<file path="config.mk">
export PLATFORM = ihp-sg13g2
export DESIGN_NAME = pipe_buffer_elastic
export DESIGN_NICKNAME = d
export VERILOG_FILES = /design/src/rtl/pipe_buffer_elastic.sv
export SDC_FILE = /design/constraint.sdc
export NUM_CORES = 1
export LEC_CHECK = 0
export ABC_AREA = 1
export BUFFER_PORTS_ARGS = -buffer_cell sg13g2_buf_2
export CORE_MARGIN = 18
export CORE_UTILIZATION = 25
export DETAILED_ROUTE_END_ITERATION = 8
export SLEW_MARGIN = 10
export SYNTH_ARGS = -nofsm -noshare
export SYNTH_HDL_FRONTEND = slang
export SYNTH_SLANG_ARGS = --single-unit
</file>
<file path="constraint.sdc">
create_clock -name clk -period 1.5 [get_ports clk]
set_input_delay 0.225 -clock clk [delete_from_list [all_inputs] [get_ports clk]]
set_output_delay 0.225 -clock clk [all_outputs]
set_load 0.01 [all_outputs]
</file>
<file path="src/rtl/pipe_buffer_elastic.sv">
// rtl/pipe_buffer_elastic.sv - elastic valid/ready pipeline stage buffer with flush and NOP fill
module pipe_buffer_elastic #(
    parameter int                 WIDTH     = 64,
    parameter int                 DEPTH     = 1,
    parameter logic [WIDTH-1:0]   NOP_VALUE = {WIDTH{1'b0}},
    localparam int                OCC_W     = $clog2(DEPTH + 1)
) (
    input  logic              clk,
    input  logic              rst_n,
    input  logic              in_valid,
    output logic              in_ready,
    input  logic [WIDTH-1:0]  in_data,
    input  logic              flush,
    output logic              out_valid,
    input  logic              out_ready,
    output logic [WIDTH-1:0]  out_data,
    output logic [OCC_W-1:0]  occupancy
);

    logic [DEPTH-1:0] stage_valid;
    logic [WIDTH-1:0] stage_data [DEPTH];
    logic [DEPTH:0]   stage_ready;
    logic [OCC_W-1:0] occ_count;

    // Readiness ripples back from the output: a stage can take data if it is
    // empty (bubble collapse) or if the stage after it is moving this cycle.
    always_comb begin
        stage_ready        = '0;
        stage_ready[DEPTH] = out_ready;
        for (int i = DEPTH - 1; i >= 0; i--) begin
            stage_ready[i] = ~stage_valid[i] | stage_ready[i + 1];
        end
    end

    // Count of occupied stages, tracks the valid bits directly.
    always_comb begin
        occ_count = '0;
        for (int i = 0; i < DEPTH; i++) begin
            occ_count = occ_count + OCC_W'(stage_valid[i]);
        end
    end

    assign in_ready  = stage_ready[0];
    assign out_valid = stage_valid[DEPTH-1];
    assign out_data  = stage_valid[DEPTH-1] ? stage_data[DEPTH-1] : NOP_VALUE;
    assign occupancy = occ_count;

    // Stage registers: flush empties every stage (dropping any same-cycle input);
    // otherwise each ready stage loads from its predecessor and stalled stages hold.
    always_ff @(posedge clk or negedge rst_n) begin
        if (!rst_n) begin
            stage_valid <= '0;
            for (int i = 0; i < DEPTH; i++) begin
                stage_data[i] <= NOP_VALUE;
            end
        end else if (flush) begin
            stage_valid <= '0;
            for (int i = 0; i < DEPTH; i++) begin
                stage_data[i] <= NOP_VALUE;
            end
        end else begin
            if (stage_ready[0]) begin
                stage_valid[0] <= in_valid;
                stage_data[0]  <= in_valid ? in_data : NOP_VALUE;
            end
            for (int i = 1; i < DEPTH; i++) begin
                if (stage_ready[i]) begin
                    stage_valid[i] <= stage_valid[i-1];
                    stage_data[i]  <= stage_valid[i-1] ? stage_data[i-1] : NOP_VALUE;
                end
            end
        end
    end

endmodule

</file>
<file path="ihp-sg13g2_excerpts/config.mk">
# Excerpt of ihp-sg13g2/config.mk
# The design's config.mk overrides what is set with ?=.
export DONT_USE_CELLS += \
sg13g2_lgcp_1 \
sg13g2_sighold \
sg13g2_slgcp_1 \
sg13g2_dfrbp_2
export IO_PLACER_V ?= Metal2
export IO_PLACER_H ?= Metal3
export CORE_MARGIN ?= 17.5
export PLACE_DENSITY ?= 0.65
export MIN_ROUTING_LAYER    ?= Metal2
export MAX_ROUTING_LAYER    ?= Metal5
</file>
<file path="ihp-sg13g2_excerpts/tech.lef">
# Excerpt of ihp-sg13g2/lef/sg13g2_tech.lef
LAYER Metal1
  TYPE ROUTING ;
  DIRECTION HORIZONTAL ;
  PITCH 0.42 ;
  WIDTH 0.16 ;
END Metal1
LAYER Metal2
  TYPE ROUTING ;
  DIRECTION VERTICAL ;
  PITCH 0.48 ;
  WIDTH 0.20 ;
END Metal2
LAYER Metal3
  TYPE ROUTING ;
  DIRECTION HORIZONTAL ;
  PITCH 0.42 ;
  WIDTH 0.20 ;
END Metal3
LAYER Metal4
  TYPE ROUTING ;
  DIRECTION VERTICAL ;
  PITCH 0.48 ;
  WIDTH 0.20 ;
END Metal4
LAYER Metal5
  TYPE ROUTING ;
  DIRECTION HORIZONTAL ;
  PITCH 0.42 ;
  WIDTH 0.20 ;
END Metal5
# Excerpt of ihp-sg13g2/lef/sg13g2_stdcell.lef
SITE CoreSite
  CLASS CORE ;
  SIZE 0.48 BY 3.78 ;
END CoreSite
</file>
<file path="ihp-sg13g2_excerpts/setRC.tcl">
# Excerpt of ihp-sg13g2/setRC.tcl
# Resistance in kohm and capacitance in pF, per um of wire. Final timing uses extracted values instead.
set_layer_rc -layer Metal2 -resistance 2.53519E-03 -capacitance 1.69121E-04
set_layer_rc -layer Metal3 -resistance 1.54329E-03 -capacitance 1.82832E-04
set_layer_rc -layer Metal4 -resistance 6.31424E-04 -capacitance 1.66454E-04
set_layer_rc -layer Metal5 -resistance 6.84051E-04 -capacitance 8.57431E-05
set_wire_rc -signal -resistance 2.07259E-03 -capacitance 1.73072E-04
set_wire_rc -clock -resistance 2.48603E-03 -capacitance 1.44812E-04
</file>
<file path="ihp-sg13g2_excerpts/cells.lib">
/* Parts of the Liberty data used for synthesis and timing (excerpt, values as in the source).
   Cells: for some kinds of gate, the type with the most total area after synthesis of the first
   run. Some cells of the worst setup path after layout of the first run are included. Delay tables
   are given for some arcs of that path. The other tables are samples, cut to their first index
   points. Other cells, attributes and tables are omitted. */
/* ihp-sg13g2/lib/sg13g2_stdcell_typ_1p20V_25C.lib */
library (sg13g2_stdcell_typ_1p20V_25C) {
  delay_model : table_lookup;
  capacitive_load_unit (1,pf);
  leakage_power_unit : "1pW";
  time_unit : "1ns";
  voltage_unit : "1V";
  nom_temperature : 25;
  nom_voltage : 1.2;
  operating_conditions (sg13g2_stdcell_typ_1p20V_25C) {
    process : 1;
    temperature : 25;
    voltage : 1.2;
  }
  lu_table_template (TIMING_DELAY_7x7ds1) {
    variable_1 : input_net_transition;
    variable_2 : total_output_net_capacitance;
  }
  power_lut_template (passive_POWER_7x1ds1) {
    variable_1 : input_transition_time;
  }
  cell (sg13g2_buf_1) {
    area : 7.2576;
    pin (X) {
      direction : "output";
      function : "A";
      max_capacitance : 0.3;
      timing () {
        related_pin : "A";
        timing_sense : positive_unate;
        timing_type : combinational;
        cell_rise (TIMING_DELAY_7x7ds1) {
          index_1 ("0.0186, 0.0966, 0.174, 0.3294, 0.6408, 1.263, 2.5074");
          index_2 ("0.001, 0.0234, 0.039, 0.0648, 0.108, 0.18, 0.3");
          values ( \
            "0.0497009, 0.115315, 0.158891, 0.230819, 0.350969, 0.551218, 0.884669", \
            "0.0829743, 0.149228, 0.192875, 0.26469, 0.385024, 0.585176, 0.91895", \
            "0.103788, 0.170779, 0.214343, 0.286279, 0.406452, 0.606907, 0.940268", \
            "0.132908, 0.202704, 0.246186, 0.317797, 0.437829, 0.63809, 0.971759", \
            "0.172056, 0.249008, 0.292117, 0.363637, 0.483223, 0.683356, 1.01661", \
            "0.224761, 0.315172, 0.358203, 0.429152, 0.5489, 0.747993, 1.08054", \
            "0.295565, 0.406667, 0.45348, 0.525325, 0.64542, 0.845755, 1.1786" \
          );
        }
      }
    }
    pin (A) {
      direction : "input";
      capacitance : 0.00226339;
    }
  }
  cell (sg13g2_dfrbpq_1) {
    area : 48.9888;
    cell_leakage_power : 510.516;
    pin (Q) {
      direction : "output";
      function : "IQ";
      max_capacitance : 0.3;
    }
    pin (CLK) {
      direction : "input";
      capacitance : 0.00276968;
      internal_power () {
        rise_power (passive_POWER_7x1ds1) {
          index_1 ("0.0186, 0.0966, 0.174");
          values ( \
            "0.0110468, 0.0106605, 0.0106869" \
          );
        }
      }
    }
    pin (D) {
      direction : "input";
      capacitance : 0.00141962;
    }
    pin (RESET_B) {
      direction : "input";
      capacitance : 0.00508666;
    }
    ff (IQ,IQN) {
      clear : "RESET_B'";
      clocked_on : "CLK";
      next_state : "D";
    }
  }
  cell (sg13g2_inv_1) {
    area : 5.4432;
    cell_leakage_power : 63.0032;
    pin (Y) {
      direction : "output";
      function : "!(A)";
      max_capacitance : 0.3;
    }
    pin (A) {
      direction : "input";
      capacitance : 0.00286745;
    }
  }
  cell (sg13g2_nand2_1) {
    area : 7.2576;
    pin (Y) {
      direction : "output";
      function : "!(A*B)";
      max_capacitance : 0.3;
      timing () {
        related_pin : "A";
        timing_sense : negative_unate;
        timing_type : combinational;
        cell_fall (TIMING_DELAY_7x7ds1) {
          index_1 ("0.0186, 0.0966, 0.174, 0.3294, 0.6408, 1.263, 2.5074");
          index_2 ("0.001, 0.0234, 0.039, 0.0648, 0.108, 0.18, 0.3");
          values ( \
            "0.0301493, 0.124142, 0.187883, 0.29313, 0.469409, 0.762919, 1.25192", \
            "0.0529312, 0.165599, 0.230177, 0.335584, 0.511926, 0.805905, 1.2946", \
            "0.0657727, 0.201198, 0.27019, 0.377409, 0.55381, 0.84744, 1.33675", \
            "0.083334, 0.257155, 0.338092, 0.455491, 0.636576, 0.930417, 1.41947", \
            "0.108238, 0.339725, 0.442995, 0.58445, 0.789091, 1.09727, 1.58804", \
            "0.142924, 0.458353, 0.594399, 0.778627, 1.03151, 1.38982, 1.91688", \
            "0.191579, 0.617376, 0.80621, 1.05328, 1.38733, 1.84044, 2.47157" \
          );
        }
      }
    }
    pin (A) {
      direction : "input";
      capacitance : 0.00288593;
    }
    pin (B) {
      direction : "input";
      capacitance : 0.00297812;
    }
  }
  cell (sg13g2_nand3_1) {
    area : 9.072;
    cell_leakage_power : 87.1848;
    pin (Y) {
      direction : "output";
      function : "!(A*B*C)";
      max_capacitance : 0.3;
    }
    pin (A) {
      direction : "input";
      capacitance : 0.00287977;
    }
    pin (B) {
      direction : "input";
      capacitance : 0.00300949;
    }
    pin (C) {
      direction : "input";
      capacitance : 0.00297917;
    }
  }
}
</file>
---- After elaboration in Yosys (flattened, before gate mapping) ----
Cells that the tools add are included.
storage, ports and cells
  flip-flop bits (word level) ............. 65
  input bits .............................. 69
  output and inout bits ................... 67
operators by class
  multiplexer cells ....................... 6
  bitwise operators ....................... 2
  reductions and logical operators ........ 1
operator list
  kind                count
  2-to-1 mux 64 bit   4
  2-to-1 mux 1 bit    2
  nonzero test 2 bit  1
  inverter 1 bit      1
  OR 1 bit            1

---- Logic depth before layout (Yosys ltp) ----
Gate-level depths: netlist of the first run.
  depth in word-level cells ............... 4
  mapped depth ............................ 6

---- Worst setup path after synthesis of the first run ----
OpenSTA, ideal clock, no wires.
  kind .................................... reg-to-output
  start point ............................. register stage_valid, in the netlist out_valid
  end point ............................... output out_data[10]
  data arrival time ....................... 0.584 ns
  data required time ...................... 1.275 ns
  slack ................................... 0.691 ns
  stages on the path, launching flop included .. 5
  cell sequence ........................... dfrbpq_1 buf_2 buf_2 nand2_1 inv_1
on the way
  longest elaborated chain between the ends .. 1
ends and longest elaborated chain
  item                             line  text
  start, declared                  20    logic [DEPTH-1:0] stage_valid;
  start signal, assigned by index  68    stage_valid[i] <= stage_valid[i-1];
  2-to-1 mux 64 bit                45    assign out_data = stage_valid[DEPTH-1] ? stage_data[DEPTH-1] : NOP_VALUE;
  end, declared                    16    output logic [WIDTH-1:0] out_data,
No other way between the ends.

---- Worst setup path after layout of the first run ----
  start point ............................. register stage_valid, in the netlist out_valid
  end point ............................... output out_data[36]
Same word-level chain as after synthesis.

---- Cells and area after synthesis of the first run, for the excerpt's cell types ----
cells by type
  cell type        count  total area (µm²)
  dfrbpq_1         65     3184.3
  nand3_1          128    1161.2
  nand2_1          128    929.0
  inv_1            66     359.3
  buf_1            2      14.5
  other types (7)  39     595.1
  total            428    6243.4

---- Cell delays on the worst setup path of the routed design of the first run ----
With extracted wires. A load is pins plus wire; the timer also models wire resistance, so a delay can differ from the table's value at that load.
launch
  kind .................................... reg-to-output
  clock arrival at the launching flip-flop .. 0.2884 ns
arc by arc
  cell type  timing arc  transitions   wire delay to the input (ns)  input transition (ns)  fanout  load (pF)  cell delay (ns)  arrival at the output (ns)
  dfrbpq_1   CLK -> Q    rise -> rise  0.0000                        0.0279                 7       0.0289     0.2413           0.5297
  buf_1      A -> X      rise -> rise  0.0001                        0.1228                 7       0.0349     0.1881           0.7179
  buf_1      A -> X      rise -> rise  0.0010                        0.1480                 8       0.0314     0.1855           0.9044
  nand2_1    A -> Y      rise -> fall  0.0004                        0.1340                 1       0.0045     0.0785           0.9834
  inv_1      A -> Y      fall -> rise  0.0000                        0.0565                 1       0.0042     0.0407           1.0241
  buf_2      A -> X      rise -> rise  0.0000                        0.0318                 1       0.0139     0.0821           1.1062
end of the path
  data arrival time ....................... 1.1064 ns
  data required time ...................... 1.2750 ns
  slack ................................... 0.1686 ns

==> impl_metrics.ini, run 1 <==
[status]
status = complete, but fails checks
violations = max-fanout violations

[floorplan]
num_rows = 41
ios = 136
start_util_pct = 25.6
tap_cells = 0
die_height_um = 194
core_um2 = 24400
die_area_um2 = 37600
chipWidth_um = 194

[yosys]
synth_area_um2 = 6240
synth_top_area_cell = dfrbpq_1
yosysWarningCount = 1
ys_top_cells_by_area = dfrbpq_1, nand3_1, nand2_1
ys_ff_latch = 65
synth_top_area_share_pct = 51.0
yosysUniqueCellTypes = 12
syn_inst = 428
synthesis.nets = 497
ys_seq_area_share_pct = 51.0
syn_area_per_cell_um2 = 14.6

[cts]
cts_tree = built
cts_max_level = 4
cts_setup_buffers = 0
clk_latency_ps = 290
cts_sinks = 65
clk_root_buffer_cell = buf_8
clk_pin_slew_ps = 30
numCtsBuffers = 17
clockBufferDepth = 2

[timing]
clock.fmax_mhz = 751
max_slew_margin_pct = 90.9
rsz0062_at_grt = false
tightest_slew_ps = 228
setup_viol = 0
postLayoutSetupSlackWorst_ps = 169
drv_fanout = 1
post-route-min-period_ps = 1330
setup-tns-final_ps = 0
final.setup_skew_ps = 3.71
fin_crit_sh_pct = 88.8
whs_ps = 89.2
drv_slew = 0
hold_violations = 0

[setup_path]
rr_worst_depth = 6
r2r-start = out_valid
rrSetupSlack_ps = 380
cp.required_ps = 1270
cp_data_arrival_time_ps = 1110
cp-endpoint = out_data[36]
crit_start = out_valid
timing.rr.end = stage_data[0]
critPathKind = reg -> out
cp_max_fo = 8
startpoint_type = flop
end_kind = output port

[routing]
route.vias.total = 3115
wl_metal2_mm = 8.05
wl_metal4_um = 142
drt-initial-drc-count = 201
routed_wirelength_mm = 15.1
avgViaCountPerCell = 4.94
drc_errors = 0
dr.pass1.iters = 4
wl_metal3_mm = 6.95
ant_nets = 0
post_drt_wl_per_cell_um = 24.0

[final_layout]
regArea_um2 = 3180
area_delta_synth_final_pct = 32.6
design_area_um2 = 8280
utilization_pct = 33.9
num-nets-final = 686
drive_above_1_share_pct = 26.5
fillers = 1676
multi_input_area_um2 = 2130
n_antenna_cell = 0

[placement]
port_buffers = 135
post-place-ws_ps = 358
hpwl_mm = 12.2
gp_routability_congestion = 0.522
place_area_um2 = 7440

[global_route]
grt_max_degree = 17
antenna_found_initial = 0
grt_overflow_total = 0
grt_usage_pct = 5.39
grt_pass1_vias = 3429
grt_pass1_wl_mm = 22.7

[power]
ir_drop_mv = 8.29
powerDensity_nw_per_um2 = 611
cellLeakagePower_nw = 1040

[worst_hold_path]
hp-class = in -> reg

[run]
maxCapViolations = 0
-- timing repair --
item / CTS / global route
setup endpoints to repair: 0 / 11
endpoints found under the hold margin: 0 / 0
gates resized for setup: 0 / 1
hold buffers: 0 / 0
-- sequential cells by signal (all words and copies together), names as in the netlist --
register / count
out_valid: 1
stage_data: 64
-- worst min path at each step --
stage | startpoint | endpoint | slack, ps | depth (start not counted)
6_report | flush | out_valid | 90 | 2
5_1_grt | in_data[15] | stage_data[15] | 80 | 3
4_1_cts | flush | out_valid | 70 | 2
3_5_place_dp | stage_data[62] | stage_data[62] | 290 | 2
3_3_place_gp | stage_data[50] | stage_data[50] | 290 | 2
2_1_floorplan | stage_data[62] | stage_data[62] | 280 | 2
-- layout by cell type, fill, tap and decap left out, drive strengths merged --
master,synthesis,routed
nand3,128,128
nand2,129,129
dfrbpq,65,65
buf,35,222
inv,68,83
a21oi,1,1
nor2,2,2
-- cells in the mapped netlist (all sizes together) --
cell and n:
inv 68, nand2 129, dfrbpq 65, a21oi 1
nor2 2, buf 35, nand3 128
-- cells by family after synthesis --
| kind of cell | share of synthesized area [%] |
|---|---|
| simple gates | 34.0 |
| buf+inv | 14.9 |
| flops | 51.0 |
| compound gates | 0.145 |
-- per-layer routing --
layer / GRT usage (%) / vias up / part of all wire [%]
Metal1: - / 1786 / -
Metal2: 12.8 / 1315 / 53
Metal3: 9.14 / 14 / 46
Metal4: 0 / 0 / 0.94
Metal5: 0 / - / 0
-- stage by stage --
stage	power [mW]	std cells
after floorplan	2.64	428
after global placement	2.78	598
after detailed placement	2.78	598
after CTS	5.10	630
after global routing	5.22	630
final	5.05	630
-- area by class of cell --
class	instances	area share, %
clock buffers	17	9.05
multi-input cells	260	25.8
repair buffers	205	21.2
flip-flops and latches	65	38.5
inverters	68	4.52
clock inverters	15	0.986
-- power breakdown --
group | switching, mW | total, mW | internal, mW
Combinational | 0.172 | 0.294 | 0.122
Sequential | 0.0264 | 2.46 | 2.44
Clock | 0.674 | 2.30 | 1.62
Total | 0.873 | 5.05 | 4.18
-- critical path: stages, from the launching register on --
cell	delay, ps
dfrbpq_1	240
buf_1	190
buf_1	190
nand2_1	80
inv_1	40
buf_2	80
Power figures use the tool's default switching activity.
==> inputs of run 2 (changes only) <==
--- a/config.mk
+++ b/config.mk
@@ -5,11 +5,12 @@
 export SDC_FILE = /design/constraint.sdc
 export NUM_CORES = 1
 export LEC_CHECK = 0
-export ABC_AREA = 1
+export ABC_AREA = 0
 export BUFFER_PORTS_ARGS = -buffer_cell sg13g2_buf_2
 export CORE_MARGIN = 18
 export CORE_UTILIZATION = 25
 export DETAILED_ROUTE_END_ITERATION = 8
+export PLACE_DENSITY_LB_ADDON = 0.15
 export SLEW_MARGIN = 10
 export SYNTH_ARGS = -nofsm -noshare
 export SYNTH_HDL_FRONTEND = slang
==> impl_metrics.ini, run 2 <==
[status]
status = complete, but fails checks
violations = max-fanout violations

[routing]
route.vias.total = 2973
drc_errors = 0
dr.pass1.iters = 4
ant_nets = 0
routed_wirelength_mm = 15.2
post_drt_wl_per_cell_um = 27.0
drt-initial-drc-count = 129
avgViaCountPerCell = 5.28

[placement]
gp_routability_congestion = 0.508
hpwl_mm = 12.4
port_buffers = 135
post-place-cells = 531

[setup_path]
crit_buf_inv = 4
startpoint_type = flop
cp_max_fo = 7
end_kind = output port
r2r-start = out_valid
critPathMaxStageDelay_ps = 240
rrSetupSlack_ps = 350
timing.rr.end = stage_data[34]
cp_cell_sequence = buf_2, buf_1, buf_2, and2_1, buf_2
rr_worst_depth = 5
cp_top_family = buffers and inverters
critPathMostFrequentCell = buf_2
cp_data_arrival_time_ps = 1100
critPathKind = reg -> out
cp.required_ps = 1270
crit_path_top_delay_cell = dfrbpq_1

[timing]
rsz0062_at_grt = false
clock.fmax_mhz = 754
hold_violations = 0
tightest_slew_ps = 241
post-route-min-period_ps = 1330
fin_crit_sh_pct = 88.4
max_slew_margin_pct = 90.4
setup-tns-final_ps = 0
final.setup_skew_ps = 3.47
drv_fanout = 1
setup_viol = 0
drv_slew = 0

[cts]
clk_root_buffer_cell = buf_8
cts_tree = built
cts_setup_buffers = 0
clk_pin_slew_ps = 30
numCtsBuffers = 17
cts_sinks = 65
clk_latency_ps = 290
clockBufferDepth = 2
cts_max_level = 4

[floorplan]
tap_cells = 0
start_util_pct = 25.5
die_area_um2 = 36000
num_rows = 40
ios = 136
chipWidth_um = 190
die_height_um = 190
core_um2 = 23200

[yosys]
synth_area_um2 = 5900
ys_top_cells_by_area = dfrbpq_1, a21oi_1, and2_1
synth_comb_area_leader = simple AND/OR/NAND/NOR gates
synthMuxAreaShare_pct = 0
synth_ff_type = dfrbpq_1
synth_top_area_cell = dfrbpq_1
yosysUniqueCellTypes = 11
syn_inst = 361
synth_top_area_share_pct = 54.0
ys_seq_area_share_pct = 54.0
ys_ff_latch = 65
synthesis.nets = 430
yosys.area_share.simple_pct = 27.8
syn_area_per_cell_um2 = 16.3
synthXorXnorAreaFrac_pct = 0
synthTopCellsByCount = a21oi_1, dfrbpq_1, and2_1, nand2_1, nand3_1
yosysWarningCount = 1
synth_compound_area_share_pct = 9.99

[final_layout]
largest_reg_flops = 64
n_antenna_cell = 0
drive_above_1_share_pct = 29.5
final_cells = 563
final_cell_mix = buf_2, a21oi_1, dfrbpq_1
num-nets-final = 619
final_common_cell = buf_2
area_delta_synth_final_pct = 36.1
regMostFlops = stage_data

[global_route]
grt_max_degree = 17
grt_pass1_vias = 3323
grt_overflow_total = 0
grt_usage_pct = 5.79
antenna_found_initial = 0
grt_pass1_wl_mm = 23.3

[power]
seqPwrFrac_pct = 48.7
pwr-share-comb_pct = 6.1
power_switching_share_pct = 17.0
p_clk_share_pct = 45.2
ir_drop_mv = 7.29
p_int_mw = 4.19
p_sw_mw = 0.858
cellLeakagePower_nw = 982
powerDensity_nw_per_um2 = 629

[worst_hold_path]
min-delay-start = in_data[41]
whs_path_depth = 3
min_to = stage_data[41]
hp-class = in -> reg

[run]
maxCapViolations = 0
==> run 2: cells by family (layout without fill, tap and decap cells) <==
logic type	after synthesis	after routing
and+or+nand+nor	193	193
AOI/OAI and AO/OA	65	65
DFF	65	65
buffers and inverters	38	240
==> run 2: worst max-delay path by stage <==
stage	startpoint	to	slack [ps]	cells after the start
floorplan	out_valid	out_data[10]	690	3
global placement	out_valid	out_data[45]	390	4
detailed placement	out_valid	stage_data[34]	340	5
CTS	out_valid	out_data[62]	50	5
global route	out_valid	out_data[1]	50	5
finish	out_valid	out_data[62]	170	5
==> run 2: cell type report <==
| cell class | instances | area (µm²) |
|---|---|---|
| clock buffer | 17 | 749 |
| timing repair buffer | 206 | 1770 |
| clock inverter | 15 | 81.6 |
| fill | 1565 | 15100 |
| multi-input combinational | 258 | 2230 |
| sequential | 65 | 3180 |
| inverter | 2 | 16.3 |
==> run 2: routing by layer <==
| metal | GRT usage [%] | wire length [µm] | vias up |
|---|---|---|---|
| Metal1 | - | - | 1643 |
| Metal3 | 8.91 | 6520 | 16 |
| Metal2 | 15.0 | 8640 | 1314 |
| Metal5 | 0 | 0 | - |
| Metal4 | 0 | 39 | 0 |
==> run 2: repair_timing <==
item                                    in CTS  in global routing
hold endpoints to repair                     0                  0
gates resized for setup                      0                  3
hold buffers                                 0                  0
endpoints found under the setup margin       0                 30
==> run 2: stage by stage <==
| step | power (mW) | setup WS [ps] | utilization, % | hold WS (ps) | cell area, µm² |
|---|---|---|---|---|---|
| 4_1_cts | 5.10 | 46.2 | 34.7 | 99.0 | 8030 |
| 6_report | 5.05 | 174 | 34.7 | 121 | 8030 |
| 2_1_floorplan | 2.63 | 687 | - | 272 | 5900 |
| 3_5_place_dp | 2.79 | 341 | 31.1 | 284 | 7200 |
| 5_1_grt | 5.21 | 49.6 | 34.7 | 100 | 8030 |
| 3_3_place_gp | 2.79 | 387 | 31.1 | 282 | 7200 |
==> run 2: worst reg2reg max path, stage delays in order (launching register included) <==
cell and delay [ps]:
dfrbpq_1 240, nor2b_2 220, buf_2 180, buf_1 210, nand2_1 100, a21oi_1 80
==> run 2: power groups by stage <==
stage	clock, mW	combinational, mW	sequential, mW
floorplan	0	0.162	2.47
global placement	0	0.314	2.48
detailed placement	0	0.315	2.48
CTS	2.32	0.317	2.46
global route	2.40	0.350	2.46
finish	2.28	0.309	2.46
==> inputs of run 3 (changes only) <==
--- a/config.mk
+++ b/config.mk
@@ -10,6 +10,7 @@
 export CORE_MARGIN = 18
 export CORE_UTILIZATION = 25
 export DETAILED_ROUTE_END_ITERATION = 8
+export MAX_ROUTING_LAYER = Metal4
 export PLACE_DENSITY_LB_ADDON = 0.15
 export SLEW_MARGIN = 10
 export SYNTH_ARGS = -nofsm -noshare
==> constraint.sdc (replaced) <==
create_clock -name clk -period 1.2 [get_ports clk]
set_input_delay 0.18 -clock clk [delete_from_list [all_inputs] [get_ports clk]]
set_output_delay 0.18 -clock clk [all_outputs]
set_load 0.01 [all_outputs]
==> impl_metrics.ini, run 3 (synthesis results as in run 2) <==
[timing]
drv_slew = 0
clock.fmax_mhz = 893
final.setup_skew_ps = 3.10
fin_crit_sh_pct = 93.4
tightest_slew_ps = 219
setup-tns-final_ps = 0
drv_fanout = 1
post-route-min-period_ps = 1120
hold_violations = 0
max_slew_margin_pct = 91.3
setup_viol = 0
whs_ps = 69.6
rsz0062_at_grt = false

[final_layout]
regMostFlops = stage_data
final_cell_mix = buf_2, a21oi_1
area_delta_synth_final_pct = 37.1
final_common_cell = buf_2
largest_reg_flops = 64
drive_above_1_share_pct = 32.4
n_antenna_cell = 0
final_cells = 559
num-nets-final = 615

[setup_path]
cp.required_ps = 1020
rrSetupSlack_ps = 130
end_kind = output port
cp_data_arrival_time_ps = 940
critPathMaxStageDelay_ps = 200
r2r-start = out_valid
rr_worst_depth = 7
crit_path_top_delay_cell = dfrbpq_2
critPathMostFrequentCell = buf_2
cp_cell_sequence = nor2b_2, inv_4, buf_4, buf_2, buf_2
cp_max_fo = 8
startpoint_type = flop
critPathKind = reg -> out
timing.rr.end = stage_data[6]

[cts]
clk_latency_ps = 290
cts_max_level = 4
cts_sinks = 65
clk_root_buffer_cell = buf_8
numCtsBuffers = 17
cts_hold_buf = 0
cts_tree = built
clockBufferDepth = 2
clk_pin_slew_ps = 30

[routing]
ant_nets = 0
drc_errors = 0
drt-initial-drc-count = 112
dr.pass1.iters = 4
routed_wirelength_mm = 15.1
route.vias.total = 2961
avgViaCountPerCell = 5.30
post_drt_wl_per_cell_um = 26.9

[floorplan]
start_util_pct = 25.5
die_height_um = 190
tap_cells = 0
num_rows = 40
core_um2 = 23200
die_area_um2 = 36000
chipWidth_um = 190
ios = 136

[global_route]
grt_pass1_vias = 3402
antenna_found_initial = 0
grt_usage_pct = 7.96
grt_overflow_total = 0
grt_pass1_wl_mm = 23.0
grt_max_degree = 17

[status]
violations = max-fanout violations
status = complete, but fails checks

[placement]
hpwl_mm = 12.2
gp_routability_congestion = 0.631
post-place-cells = 525
port_buffers = 135

[worst_hold_path]
min_to = stage_data[60]
whs_path_depth = 3
hp-class = in -> reg
min-delay-start = in_data[60]

[power]
p_clk_share_pct = 45.0
p_int_mw = 5.25
seqPwrFrac_pct = 48.7
pwr-share-comb_pct = 6.3
powerDensity_nw_per_um2 = 780
p_sw_mw = 1.06
power_switching_share_pct = 16.7
cellLeakagePower_nw = 982
ir_drop_mv = 6.37

[run]
maxCapViolations = 0
run 3: cell count changes in the layout (fill, tap and decap cells not counted):
cell      delta
dfrbpq_2     +1
buf_2        +9
dfrbpq_1     -1
buf_1       -18
buf_8        +4
buf_4        +1
run 3: cell type report:
type | count | area (µm²)
inverters | 2 | 16.3
repair buffers | 202 | 1830
clock inverters | 15 | 81.6
fillers | 1564 | 15100
multi-input cells | 258 | 2230
flip-flops and latches | 65 | 3190
clock buffers | 17 | 749
run 3: timing repair:
action | 4_1_cts | 5_1_grt
cloned | 0 | 0
gates resized for setup | 10 | 3
setup buffers | 2 | 0
endpoints found under the setup margin | 54 | 59
run 3: how the worst max path moves through the flow:
stage          startpoint              to  slack [ps]  depth (start not counted)
2_1_floorplan   out_valid  stage_data[10]         410                          5
3_3_place_gp    out_ready  stage_data[48]         220                          6
3_5_place_dp    out_valid   stage_data[3]         160                          5
4_1_cts         out_valid     out_data[6]          20                          4
5_1_grt         out_valid        in_ready         0.2                          5
6_report        out_valid        in_ready          80                          5
run 3: power groups by stage:
stage / combinational [mW] / clock, mW / sequential [mW]
after detailed placement: 0.403 / 0 / 3.10
final: 0.399 / 2.84 / 3.07
after global placement: 0.403 / 0 / 3.10
after floorplan: 0.203 / 0 / 3.09
after global routing: 0.452 / 2.98 / 3.08
after CTS: 0.411 / 2.90 / 3.07
run 3: layer usage:
layer / vias up / GRT usage (%) / routed length (µm)
Metal1: 1637 / - / -
Metal2: 1306 / 14.4 / 8450
Metal3: 18 / 9.10 / 6550
Metal4: 0 / 0 / 54
Metal5: - / - / 0
run 3: stage by stage:
stage / cell area, µm² / setup WS [ps] / power, mW / util, %
floorplan: 5900 / 409 / 3.29 / -
global route: 8090 / 0.182 / 6.51 / 35.0
finish: 8090 / 79.8 / 6.31 / 35.0
detailed placement: 7220 / 156 / 3.50 / 31.2
CTS: 8090 / 15.1 / 6.38 / 34.9
global placement: 7220 / 217 / 3.50 / 31.2
run 3: worst max-delay path: cells and delay by family (launching register included):
kind / cells / cell delay [ps]
simple gates: 1 / 140
flops: 1 / 200
buf+inv: 4 / 320
